--- src/rtl/ram_block_mover_pkg.sv ---
// Shared definitions for the RAM block mover.
// Holds the controller state encoding and the default address/data widths.
package ram_block_mover_pkg;

  localparam int AW_DEFAULT = 16;
  localparam int DW_DEFAULT = 24;

  typedef enum logic [2:0] {
    IDLE = 3'd0,
    RD   = 3'd1,
    CAP  = 3'd2,
    WR   = 3'd3,
    FILL = 3'd4,
    FIN  = 3'd5
  } state_t;

endpackage

--- src/rtl/ram_addr_gen.sv ---
// Address/count generator for the RAM block mover.
// Holds the source pointer, destination pointer and remaining word count.
// Ports:
//   clk, rst_n         clock and synchronous active-low reset
//   load               take src_in/dst_in/len_in as the new command
//   step_src           advance the source pointer by one (wraps mod 2^AW)
//   step_dst           advance the destination pointer and decrement the count
//   src_in/dst_in/len_in  command values captured on load
//   src_next/dst_next  pointer values that will be current next cycle
//   remaining          current remaining word count
module ram_addr_gen #(
  parameter int AW = 16
) (
  input  logic          clk,
  input  logic          rst_n,
  input  logic          load,
  input  logic          step_src,
  input  logic          step_dst,
  input  logic [AW-1:0] src_in,
  input  logic [AW-1:0] dst_in,
  input  logic [AW-1:0] len_in,
  output logic [AW-1:0] src_next,
  output logic [AW-1:0] dst_next,
  output logic [AW-1:0] remaining
);

  logic [AW-1:0] src_reg;
  logic [AW-1:0] dst_reg;
  logic [AW-1:0] cnt_reg;
  logic [AW-1:0] cnt_next;

  // Next values are exported so the owner can register its RAM address
  // outputs one cycle ahead and still present the pointer of the cycle.
  always_comb begin
    src_next = src_reg;
    dst_next = dst_reg;
    cnt_next = cnt_reg;
    if (load) begin
      src_next = src_in;
      dst_next = dst_in;
      cnt_next = len_in;
    end else begin
      if (step_src) begin
        src_next = src_reg + 1'b1;
      end
      if (step_dst) begin
        dst_next = dst_reg + 1'b1;
        cnt_next = cnt_reg - 1'b1;
      end
    end
  end

  always_ff @(posedge clk) begin
    if (!rst_n) begin
      src_reg <= '0;
      dst_reg <= '0;
      cnt_reg <= '0;
    end else begin
      src_reg <= src_next;
      dst_reg <= dst_next;
      cnt_reg <= cnt_next;
    end
  end

  assign remaining = cnt_reg;

endmodule

--- src/rtl/ram_block_mover.sv ---
// RAM block mover: copies LEN words from SRC to DST (3 cycles/word) or fills
// LEN words at DST with PATTERN (1 cycle/word) over a single-port RAM with
// one-cycle read latency.
// Ports:
//   CK, RST_N          clock and synchronous active-low reset
//   START, MODE        command strobe (IDLE only); 0 = copy, 1 = fill
//   SRC, DST, LEN      source base, destination base, word count (0 = no-op)
//   PATTERN            fill value
//   BUSY, DONE         busy status; one-cycle completion pulse
//   RAM_A/WE/OE/D      registered RAM address, write enable, output enable, data
//   RAM_Q              RAM read data, valid the cycle after an OE address
module ram_block_mover
  import ram_block_mover_pkg::*;
#(
  parameter int AW = AW_DEFAULT,
  parameter int DW = DW_DEFAULT
) (
  input  logic          CK,
  input  logic          RST_N,
  input  logic          START,
  input  logic          MODE,
  input  logic [AW-1:0] SRC,
  input  logic [AW-1:0] DST,
  input  logic [AW-1:0] LEN,
  input  logic [DW-1:0] PATTERN,
  output logic          BUSY,
  output logic          DONE,
  output logic [AW-1:0] RAM_A,
  output logic          RAM_WE,
  output logic          RAM_OE,
  output logic [DW-1:0] RAM_D,
  input  logic [DW-1:0] RAM_Q
);

  state_t        state_reg, state_next;
  logic          mode_reg, mode_next;
  logic [DW-1:0] pattern_reg, pattern_next;
  logic [DW-1:0] buffer_reg, buffer_next;

  logic          load, step_src, step_dst;
  logic [AW-1:0] src_next, dst_next, remaining;

  logic          busy_reg, busy_next;
  logic          done_reg, done_next;
  logic [AW-1:0] ram_a_reg, ram_a_next;
  logic          ram_we_reg, ram_we_next;
  logic          ram_oe_reg, ram_oe_next;
  logic [DW-1:0] ram_d_reg, ram_d_next;

  ram_addr_gen #(.AW(AW)) u_addr_gen (
    .clk       (CK),
    .rst_n     (RST_N),
    .load      (load),
    .step_src  (step_src),
    .step_dst  (step_dst),
    .src_in    (SRC),
    .dst_in    (DST),
    .len_in    (LEN),
    .src_next  (src_next),
    .dst_next  (dst_next),
    .remaining (remaining)
  );

  // Next-state and datapath control.
  always_comb begin
    state_next   = state_reg;
    mode_next    = mode_reg;
    pattern_next = pattern_reg;
    buffer_next  = buffer_reg;
    load         = 1'b0;
    step_src     = 1'b0;
    step_dst     = 1'b0;
    case (state_reg)
      IDLE: begin
        if (START) begin
          load         = 1'b1;
          mode_next    = MODE;
          pattern_next = PATTERN;
          if (LEN == '0)  state_next = FIN;
          else if (MODE)  state_next = FILL;
          else            state_next = RD;
        end
      end
      RD:  state_next = CAP;
      CAP: begin
        buffer_next = RAM_Q;
        state_next  = WR;
      end
      WR: begin
        step_src   = !mode_reg;
        step_dst   = 1'b1;
        // Count is still pre-decrement here, so 1 means this was the last word.
        state_next = (remaining == AW'(1)) ? FIN : RD;
      end
      FILL: begin
        step_dst   = 1'b1;
        state_next = (remaining == AW'(1)) ? FIN : FILL;
      end
      FIN:     state_next = IDLE;
      default: state_next = IDLE;
    endcase
  end

  // RAM-side outputs are registered, so they are derived from the state and
  // pointers of the coming cycle.
  always_comb begin
    ram_a_next  = '0;
    ram_we_next = 1'b0;
    ram_oe_next = 1'b0;
    ram_d_next  = '0;
    busy_next   = (state_next != IDLE);
    done_next   = (state_next == FIN);
    case (state_next)
      RD, CAP: begin
        ram_a_next  = src_next;
        ram_oe_next = 1'b1;
      end
      WR: begin
        ram_a_next  = dst_next;
        ram_we_next = 1'b1;
        ram_d_next  = buffer_next;
      end
      FILL: begin
        ram_a_next  = dst_next;
        ram_we_next = 1'b1;
        ram_d_next  = pattern_next;
      end
      default: ;
    endcase
  end

  always_ff @(posedge CK) begin
    if (!RST_N) begin
      state_reg   <= IDLE;
      mode_reg    <= 1'b0;
      pattern_reg <= '0;
      buffer_reg  <= '0;
      busy_reg    <= 1'b0;
      done_reg    <= 1'b0;
      ram_a_reg   <= '0;
      ram_we_reg  <= 1'b0;
      ram_oe_reg  <= 1'b0;
      ram_d_reg   <= '0;
    end else begin
      state_reg   <= state_next;
      mode_reg    <= mode_next;
      pattern_reg <= pattern_next;
      buffer_reg  <= buffer_next;
      busy_reg    <= busy_next;
      done_reg    <= done_next;
      ram_a_reg   <= ram_a_next;
      ram_we_reg  <= ram_we_next;
      ram_oe_reg  <= ram_oe_next;
      ram_d_reg   <= ram_d_next;
    end
  end

  assign BUSY   = busy_reg;
  assign DONE   = done_reg;
  assign RAM_A  = ram_a_reg;
  assign RAM_WE = ram_we_reg;
  assign RAM_OE = ram_oe_reg;
  assign RAM_D  = ram_d_reg;

endmodule

--- config.mk ---
export PLATFORM = ihp-sg13g2
export DESIGN_NAME = ram_block_mover
export DESIGN_NICKNAME = d
export VERILOG_FILES = /design/src/rtl/ram_block_mover_pkg.sv /design/src/rtl/ram_addr_gen.sv /design/src/rtl/ram_block_mover.sv
export SDC_FILE = /design/constraint.sdc
export NUM_CORES = 1
export LEC_CHECK = 0
export BUFFER_PORTS_ARGS = -buffer_cell sg13g2_buf_2
export CAP_MARGIN = 25
export CORE_MARGIN = 25
export CORE_UTILIZATION = 38
export DETAILED_ROUTE_END_ITERATION = 12
export PLACE_DENSITY = 0.59
export SLEW_MARGIN = 20
export SYNTH_ARGS = -nofsm -noshare
export SYNTH_HDL_FRONTEND = slang
export SYNTH_SLANG_ARGS = --single-unit
--- constraint.sdc ---
create_clock -name CK -period 1.3 [get_ports CK]
set_input_delay 0.13 -clock CK [delete_from_list [all_inputs] [get_ports CK]]
set_output_delay 0.13 -clock CK [all_outputs]
set_load 0.05 [all_outputs]
==> impl_metrics.tcl, run 1 <==
set metrics [dict create \
    crit_path_max_incr_delay_ps 230 \
    route.detailed.vias_per_inst 4.95 \
    io_pins 144 \
    endpoint_kind "register" \
    clock_sink_count 120 \
    drt-wirelength-per-cell_um 23.3 \
    crit_chain "buf_2 -> nand2b_1 -> o21ai_1 -> a221oi_1 -> o21ai_1 -> buf_4 -> buf_8 -> a221oi_1 -> a21o_1" \
    vias 5543 \
    initial_cell_density_of_the_core_pct 38.9 \
    preCtsSetupSlack_ps -227 \
    buffers_from_clock_root_to_sink_at_most 3 \
    dpl.cell_count 1010 \
    finalWirelength_mm 26.0 \
    p_leak_nw 820 \
    max-cap-violations 0 \
    hold_violations 0 \
    setup.worst_path.start_class "register" \
    slowest_stage "sg13g2_dfrbpq_2" \
    via_count_of_the_first_global_routing_pass 5962 \
    detailed_routing_iterations_pass_1 4 \
    maxSlewViolCount 0 \
    worst_pin_slew_ps 212 \
    irDropWorstVdd_uv 11500 \
    max-slew-margin-rel_pct 91.6 \
    rows 44 \
    later_pin_clock_latency_in_the_skew_report_ps 370 \
    critical_path_class "reg2reg" \
    final_setup_skew_ps 6.30 \
    run_status "finished, violations left" \
    hpwl_mm 20.3 \
    drc 0 \
    failing_checks "fanout limit, setup timing" \
    nets 1213 \
    antenna-diode-count 0 \
    cts-htree-levels 5 \
    synth_top_area_cell "sg13g2_dfrbpq_1" \
    crit_path_start "state_reg[0]" \
    synth_cell_types 37 \
    path_max_fanout 8 \
    grt_max_degree 17 \
    layout-area-overhead-vs-synth_pct 54.5 \
    hold_class "in2reg" \
    drv_fanout 1 \
    r2r_start "state_reg[0]" \
    synth_seq_cells 120 \
    finalWeightedCongestion 0.541 \
    synthDominantCellAreaShare_pct 53.8 \
    post_dp_cell_area_mm2 0.0141 \
    die_height_um 220 \
    rsz0062_at_grt "yes" \
    fin_cells 1119 \
    well_tap_count 0 \
    cts.root.buffer_cell "sg13g2_buf_8" \
    layout.cell_area.non_filler_mm2 0.0169 \
    route.antenna.remaining_nets 0 \
    post_synth.cell_area_avg_um2 17.5 \
    power_mw 12.5 \
    min_from "SRC[15]" \
    area_of_the_core_region_mm2 0.0281 \
    die_width_um 220 \
    post_synthesis_instance_area_mm2 0.0109 \
    yosys-top-cells-count "sg13g2_dfrbpq_1 (120), sg13g2_o21ai_1 (73), sg13g2_nand2_1 (67)" \
    synth_top_flop_cell "sg13g2_dfrbpq_1" \
    period_share_pct 105 \
    gr-usage-all-layers_pct 7.16 \
    cp_num_cells 9 \
    congestion_overflow_gr 0 \
    critical_path.endpoint "RAM_A[12]" \
    final_layout_size_suffix_gt1_share_pct 27.8 \
    fin_ws_ps -70.1 \
    achievable-frequency_ghz 0.730 \
    port_buffers 143 \
    cts-buffers-inserted 49 \
    cp_top_family "compound AO/OA/AOI/OAI gates" \
    worstPathArrival_ps 1620 \
    final.min_clock_period_ps 1370 \
    cts.reportedPaths.clkPinSlew_ps 20 \
    post-synth-top-count-cell "sg13g2_dfrbpq_1" \
    finalSetupViolCount 42 \
    reg2reg_depth 9 \
    synthesis.instances 624 \
    pwr_density_cell_mw_per_mm2 742 \
    cp_num_buf_inv 3 \
    yosysSeqAreaShare_pct 53.8 \
    cts_tree "built" \
    fp.dieArea_mm2 0.0482 \
    critical_path_required_ps 1550 \
    grt_first_pass_wirelength_mm 39.1 \
    drt_first_iter_violations 180 \
    crit-reg2reg-capture "RAM_A[12]" \
    post_synth_main_area_contributors "sg13g2_dfrbpq_1 (54%), sg13g2_o21ai_1 (6.1%), sg13g2_nand2_1 (4.5%), sg13g2_mux2_1 (4.3%), sg13g2_xnor2_1 (3.6%)" \
    core_utilization_of_the_finished_layout_pct 60.0 \
    reg2reg_setup_slack_ps -70 \
    antenna_found_initial 0 \
    synth.yosys.warnings 1 \
]
==> stage by stage <==
step	setup TNS, ps	hold WS, ps
after global placement	-7010	291
final	-1530	24.0
after CTS	-222	1.49
after floorplan	0	226
after global routing	-5120	2.47
after detailed placement	-7350	293
==> metal layers <==
metal	global-route usage (%)	vias to the layer above	wire, um
Metal1	-	3105	-
Metal2	16.3	2377	13300
Metal3	12.7	61	12300
Metal4	0	0	435
Metal5	0	-	0
==> worst min path at each step <==
stage	end	slack (ps)	cells past startpoint
6_report	u_addr_gen.src_reg[15]	20	3
5_1_grt	u_addr_gen.src_reg[13]	2	3
4_1_cts	u_addr_gen.src_reg[15]	1	3
3_5_place_dp	RAM_D[15]	290	3
3_3_place_gp	RAM_D[6]	290	3
2_1_floorplan	RAM_D[0]	230	2
==> report_power, final <==
part | switching, mW | total [mW] | internal, mW
combinational | 0.948 | 1.82 | 0.871
sequential | 0.120 | 5.59 | 5.47
clock | 1.45 | 5.11 | 3.66
==> what timing repair did <==
| action | CTS | global route |
|---|---|---|
| setup buffers | 18 | 16 |
| resized for setup | 26 | 60 |
| endpoints found under the hold margin | 29 | 0 |
| pin swaps | 28 | 56 |
| endpoints found under the setup margin | 57 | 74 |
| hold buffers | 29 | 0 |
==> worst reg2reg max path, stage by stage, from the launching register on <==
cell,delay [ps]
sg13g2_dfrbpq_2,230
sg13g2_buf_2,100
sg13g2_nand2b_1,80
sg13g2_o21ai_1,80
sg13g2_a221oi_1,170
sg13g2_o21ai_1,100
sg13g2_buf_4,120
sg13g2_buf_8,90
sg13g2_a221oi_1,170
sg13g2_a21o_1,110
==> cell usage in the layout, fill, tap and decap left out, types with 24 or more instances in the layout <==
master                synthesis  final
sg13g2_dlygate4sd3_1          0     29
sg13g2_buf_2                  9    178
sg13g2_o21ai_1               73     73
sg13g2_xnor2_1               27     27
sg13g2_buf_8                  4     45
sg13g2_tiehi                  1    120
sg13g2_buf_1                 29    131
sg13g2_nand2_1               67     62
sg13g2_mux2_1                26     26
sg13g2_inv_1                 41     47
sg13g2_a21oi_1               34     24
sg13g2_dfrbpq_1             120    114
==> logic make-up after synthesis <==
logic type | Yosys count | share of synthesized area, %
xor+xnor | 43 | 5.71
other cells | 1 | 0.0664
buf+inv | 88 | 6.24
mux | 26 | 4.32
simple gates | 207 | 17.1
compound gates | 139 | 12.8
flops | 120 | 53.8
==> cell type report <==
type | count | area, um2
timing repair buffer | 366 | 3740
clock inverter | 8 | 43.5
multi-input combinational | 415 | 4600
tie | 120 | 871
clock buffer | 49 | 1500
inverter | 41 | 227
fill | 1522 | 11200
sequential | 120 | 5890
Power figures use the tool's default switching activity.
==> run 2: changes to the inputs <==
SKIP_LAST_GASP = 1   (was not set)
==> run 2 against run 1 <==
The flow still finishes with violations (fanout limit, setup timing). Largest cell class unchanged. Clock power about the same. Highest routed layer unchanged. Critical path depth unchanged. Worst setup slack lost 7.0 ps. Non-clock buffer count unchanged. Count of clock-buffer cells in the layout unchanged. Critical path type unchanged.
==> impl_metrics.tcl, run 2 (synthesis gave the netlist of run 1 again) <==
set metrics [dict create \
    run_status "finished, violations left" \
    failing_checks "fanout limit, setup timing" \
    routed-wl-metal3_mm 12.3 \
    area_of_the_core_region_mm2 0.0281 \
    worst_pin_slew_ps 203 \
    finalWirelength_mm 26.0 \
    worstPathArrival_ps 1630 \
    cts-htree-levels 5 \
    antenna-diode-count 0 \
    clock_sink_count 120 \
    power.share.combinational_pct 14.5 \
    route.antenna.remaining_nets 0 \
    cts.reportedPaths.clkPinSlew_ps 20 \
    congestion_overflow_gr 0 \
    initial_cell_density_of_the_core_pct 38.9 \
    core_utilization_of_the_finished_layout_pct 59.9 \
    switching_share_pct 20.1 \
    layout_common_cells "sg13g2_buf_2 (176), sg13g2_buf_1 (133), sg13g2_tiehi (120)" \
    achievable-frequency_ghz 0.726 \
    cts.root.buffer_cell "sg13g2_buf_8" \
    gr-usage-all-layers_pct 7.15 \
    via_count_of_the_first_global_routing_pass 5952 \
    path_max_fanout 8 \
    sequentialPowerShare_pct 44.7 \
    critical_path_required_ps 1550 \
    setup-tns-final_ps -1080 \
    finalSetupViolCount 39 \
    mostFrequentLayoutCell "sg13g2_buf_2" \
    detailed_routing_iterations_pass_1 4 \
    pwr_density_cell_mw_per_mm2 743 \
    switching_power_mw 2.51 \
    fin_ws_ps -77.1 \
    finalWeightedCongestion 0.541 \
    cts-buffers-inserted 49 \
    fill_cells 1524 \
    power_report.internal_total_mw 10.0 \
    hold_class "in2reg" \
    power_mw 12.5 \
    vias 5522 \
    drt-wirelength-per-cell_um 23.3 \
    route.detailed.vias_per_inst 4.93 \
    critical_path_class "reg2reg" \
    final.min_clock_period_ps 1380 \
    drt_first_iter_violations 195 \
    grt_first_pass_wirelength_mm 39.0 \
    nets 1213 \
    grt_max_degree 17 \
    final_layout_size_suffix_gt1_share_pct 27.2 \
    layout.cell_area.non_filler_mm2 0.0168 \
    maxSlewViolCount 0 \
    hpwl_mm 20.3 \
    antenna_found_initial 0 \
    die_height_um 220 \
    crit_chain "buf_2 -> nand2b_1 -> o21ai_1 -> a221oi_1 -> o21ai_1 -> buf_4 -> buf_8 -> a221oi_1 -> a21o_1" \
    post_dp_cell_area_mm2 0.0141 \
    cts_tree "built" \
    max-cap-violations 0 \
    port_buffers 143 \
    well_tap_count 0 \
    period_share_pct 106 \
    drv_fanout 1 \
    endpoint_kind "register" \
    slowest_stage "sg13g2_dfrbpq_2" \
    crit_path_max_incr_delay_ps 230 \
    hold_violations 0 \
    power.share.clock_pct 40.8 \
    layout-area-overhead-vs-synth_pct 54.1 \
    rows 44 \
    setup.worst_path.start_class "register" \
    fp.dieArea_mm2 0.0482 \
    later_pin_clock_latency_in_the_skew_report_ps 370 \
    final_setup_skew_ps 5.84 \
    buffers_from_clock_root_to_sink_at_most 3 \
    io_pins 144 \
    p_leak_nw 822 \
    max-slew-margin-rel_pct 91.9 \
    die_width_um 220 \
    drc 0 \
    rsz0062_at_grt "yes" \
    metal4RoutedLength_um 449 \
    irDropWorstVdd_uv 11500 \
    wire_length_the_detailed_router_placed_on_metal2_mm 13.3 \
]
[run 2: changes by cell type in the layout (fill, tap and decap cells not counted)]
cell,change
sg13g2_nor3_1,+3
sg13g2_a21oi_1,+1
sg13g2_buf_2,-2
sg13g2_buf_1,+2
sg13g2_nor4_1,+1
sg13g2_a21oi_2,-1
sg13g2_nor4_2,-1
sg13g2_nor3_2,-3
[run 2: critical path, delay by kind of cell, from the launching register on]
family                 cells  cell delay (ps)
and+or+nand+nor            1               80
DFF                        1              230
buffers and inverters      3              310
AOI/OAI and AO/OA          5              640
[run 2: stage by stage]
stage	hold slack, ps	std cells	setup WS, ps
2_1_floorplan	226	743	2.19
3_3_place_gp	291	1010	-191
3_5_place_dp	293	1010	-227
4_1_cts	1.49	1114	-27.7
5_1_grt	2.47	1119	-162
6_report	22.9	1119	-77.1
[run 2: cell type report]
class,count,area (um2),area share [%]
inverters,41,227,1.35
tie cells,120,871,5.17
repair buffers,366,3740,22.2
clock buffers,49,1500,8.94
flip-flops and latches,120,5890,35.0
multi-input cells,415,4560,27.1
clock inverters,8,43.5,0.259
[run 2: routing by layer]
layer / global-route usage [%] / up-vias / part of all wire [%]
Metal1: - / 3108 / -
Metal3: 12.6 / 63 / 47
Metal4: 0 / 0 / 1.7
Metal5: 0 / - / 0
Metal2: 16.3 / 2351 / 51
[run 2: power by group through the flow]
stage          clock network [mW]  logic [mW]  registers [mW]
3_3_place_gp                    0        1.53            5.62
4_1_cts                      5.17        1.65            5.59
6_report                     5.11        1.81            5.59
2_1_floorplan                   0       0.764            5.77
5_1_grt                      5.38        1.98            5.62
3_5_place_dp                    0        1.53            5.62
[run 2: path summary, 6_finish.rpt]
kind / startpoint / to / slack, ps / cells past startpoint
setup reg to reg: state_reg[0] / RAM_A[12] / -80 / 9
hold / removal: SRC[15] / u_addr_gen.src_reg[15] / 20 / 3
hold reg to reg: state_reg[2] / state_reg[1] / 370 / 2
setup / recovery: state_reg[0] / RAM_A[12] / -80 / 9
[run 2: repair_timing]
action                                  in CTS  in global routing
resized for setup                           25                 54
endpoints found under the setup margin      57                 74
setup buffers                               18                 16
hold buffers                                29                  0
pin swaps                                   28                 54
endpoints found under the hold margin       29                  0
==> run 3: changes to the inputs <==
CORE_MARGIN = 30   (was 25)
PLACE_DENSITY = 0.56   (was 0.59)
SKIP_CTS_REPAIR_TIMING = 1   (was not set)
clock period = 1.5 ns   (was 1.3 ns; I/O delays follow)
==> run 3 against run 2 <==
Die area grew 9.3%. Critical path depth shrank 1. Clock power fell by 14%. Total power decreased by 15%. Sequential power decreased by 13%. Non-clock buffer count fell by 89. Design area fell by 7.0%. Clock skew grew 1.0 ps. The flow finishes with violations (fanout limit). Combinational power shrank 29%. Worst setup slack gained 100 ps. Final cell count down 8.0%. Core utilization fell by 4.2 points.
==> impl_metrics.tcl, run 3 (synthesis gave the netlist of run 1 again) <==
set metrics [dict create \
    run_status "finished, violations left" \
    failing_checks "fanout limit" \
    switching_power_mw 2.10 \
    later_pin_clock_latency_in_the_skew_report_ps 370 \
    setup-tns-final_ps 0 \
    hpwl_mm 21.0 \
    detailed_routing_iterations_pass_1 4 \
    antenna-diode-count 0 \
    layout-area-overhead-vs-synth_pct 43.2 \
    finalWirelength_mm 26.3 \
    final.min_clock_period_ps 1470 \
    critical_path_required_ps 1750 \
    min_from "LEN[4]" \
    sequentialPowerShare_pct 46.0 \
    irDropWorstVdd_uv 21800 \
    nets 1124 \
    cts.reportedPaths.clkPinSlew_ps 20 \
    antenna_found_initial 0 \
    groute.layer.metal4.usage_pct 0 \
    cts-htree-levels 5 \
    cts-buffers-inserted 49 \
    hold_violations 0 \
    gr-usage-all-layers_pct 6.64 \
    rsz0062_at_grt "yes" \
    max-slew-margin-rel_pct 89.9 \
    post_dp_cell_area_mm2 0.0133 \
    finalSetupViolCount 0 \
    finalWeightedCongestion 0.550 \
    crit_path_max_incr_delay_ps 210 \
    area_of_the_core_region_mm2 0.0281 \
    power_report.internal_total_mw 8.47 \
    initial_cell_density_of_the_core_pct 38.9 \
    power.share.clock_pct 41.8 \
    hold_class "in2reg" \
    maxSlewViolCount 0 \
    vias 5437 \
    globalRoutemetal2Util_pct 15.5 \
    path_max_fanout 7 \
    fin_cells 1030 \
    drt-wirelength-per-cell_um 25.5 \
    io_pins 144 \
    r2r_start "u_addr_gen.remaining[6]" \
    worst_pin_slew_ps 253 \
    layout_common_cells "sg13g2_buf_2 (156), sg13g2_tiehi (120), sg13g2_dfrbpq_1 (114)" \
    clock_sink_count 120 \
    grt_first_pass_wirelength_mm 38.9 \
    gr-usage-metal3_pct 11.5 \
    drc 0 \
    crit_path_start "u_addr_gen.remaining[6]" \
    port_buffers 143 \
    cp_num_buf_inv 2 \
    power.share.combinational_pct 12.2 \
    rows 44 \
    worstPathArrival_ps 1720 \
    route.antenna.remaining_nets 0 \
    fp.dieArea_mm2 0.0527 \
    mostFrequentLayoutCell "sg13g2_buf_2" \
    cts_tree "built" \
    dpl.cell_count 921 \
    buffers_from_clock_root_to_sink_at_most 3 \
    drt_first_iter_violations 228 \
    die_width_um 230 \
    congestion_overflow_gr 0 \
    crit_chain "nor4_2 -> and3_2 -> a21oi_2 -> o21ai_1 -> buf_4 -> buf_8 -> a221oi_1 -> a21o_1" \
    critical_path_class "reg2reg" \
    via_count_of_the_first_global_routing_pass 5628 \
    max-cap-violations 0 \
    pwr_density_cell_mw_per_mm2 676 \
    route.detailed.vias_per_inst 5.28 \
    die_height_um 230 \
    well_tap_count 0 \
    core_utilization_of_the_finished_layout_pct 55.7 \
    period_share_pct 98.3 \
    setup.worst_path.start_class "register" \
    cts.root.buffer_cell "sg13g2_buf_8" \
    layout.cell_area.non_filler_mm2 0.0156 \
    grt_max_degree 17 \
    p_leak_nw 883 \
    final_setup_skew_ps 6.86 \
    endpoint_kind "register" \
    switching_share_pct 19.9 \
    achievable-frequency_ghz 0.678 \
    drv_fanout 1 \
    slowest_stage "sg13g2_nor4_2" \
    final_layout_size_suffix_gt1_share_pct 23.0 \
    most_utilized_layer_in_the_global_route_result "Metal2" \
    cp_top_family "compound AO/OA/AOI/OAI gates" \
]
-- run 3: through the flow --
| step | setup slack (ps) | power (mW) | hold slack, ps |
|---|---|---|---|
| after global routing | -55.5 | 11.0 | 2.92 |
| after floorplan | 187 | 5.67 | 246 |
| after global placement | -27.2 | 6.06 | 304 |
| final | 25.8 | 10.6 | 5.80 |
| after CTS | -58.8 | 10.5 | -74.3 |
| after detailed placement | -81.3 | 6.08 | 303 |
-- run 3: worst paths after layout --
kind / endpoint / slack, ps / cells past startpoint
worst max-delay path: RAM_A[6] / 30 / 8
worst min-delay path: u_addr_gen.remaining[4] / 6 / 3
worst max register to register: RAM_A[6] / 30 / 8
worst min register to register: mode_reg / 310 / 2
-- run 3: power groups by stage --
stage,combinational [mW],clock [mW],sequential (mW)
after detailed placement,1.19,0,4.89
after global routing,1.43,4.67,4.89
after global placement,1.18,0,4.88
after floorplan,0.662,0,5.00
after CTS,1.20,4.48,4.86
final,1.29,4.42,4.86
-- run 3: layer usage --
metal   vias up  wire length (um)
Metal5        -                27
Metal4        2               566
Metal2     2417             13200
Metal1     2924                 -
Metal3       94             12500
-- run 3: layout make-up --
type	instances	area [um2]
fill	1558	12500
sequential	120	5890
multi-input combinational	415	4400
timing repair buffer	277	2710
clock buffer	49	1500
tie	120	871
inverter	41	223
clock inverter	8	43.5
-- run 3: tightest hold or removal path, cell delays in order --
cell and delay (ps):
sg13g2_buf_2 60, sg13g2_nor2_1 70, sg13g2_nor3_1 50
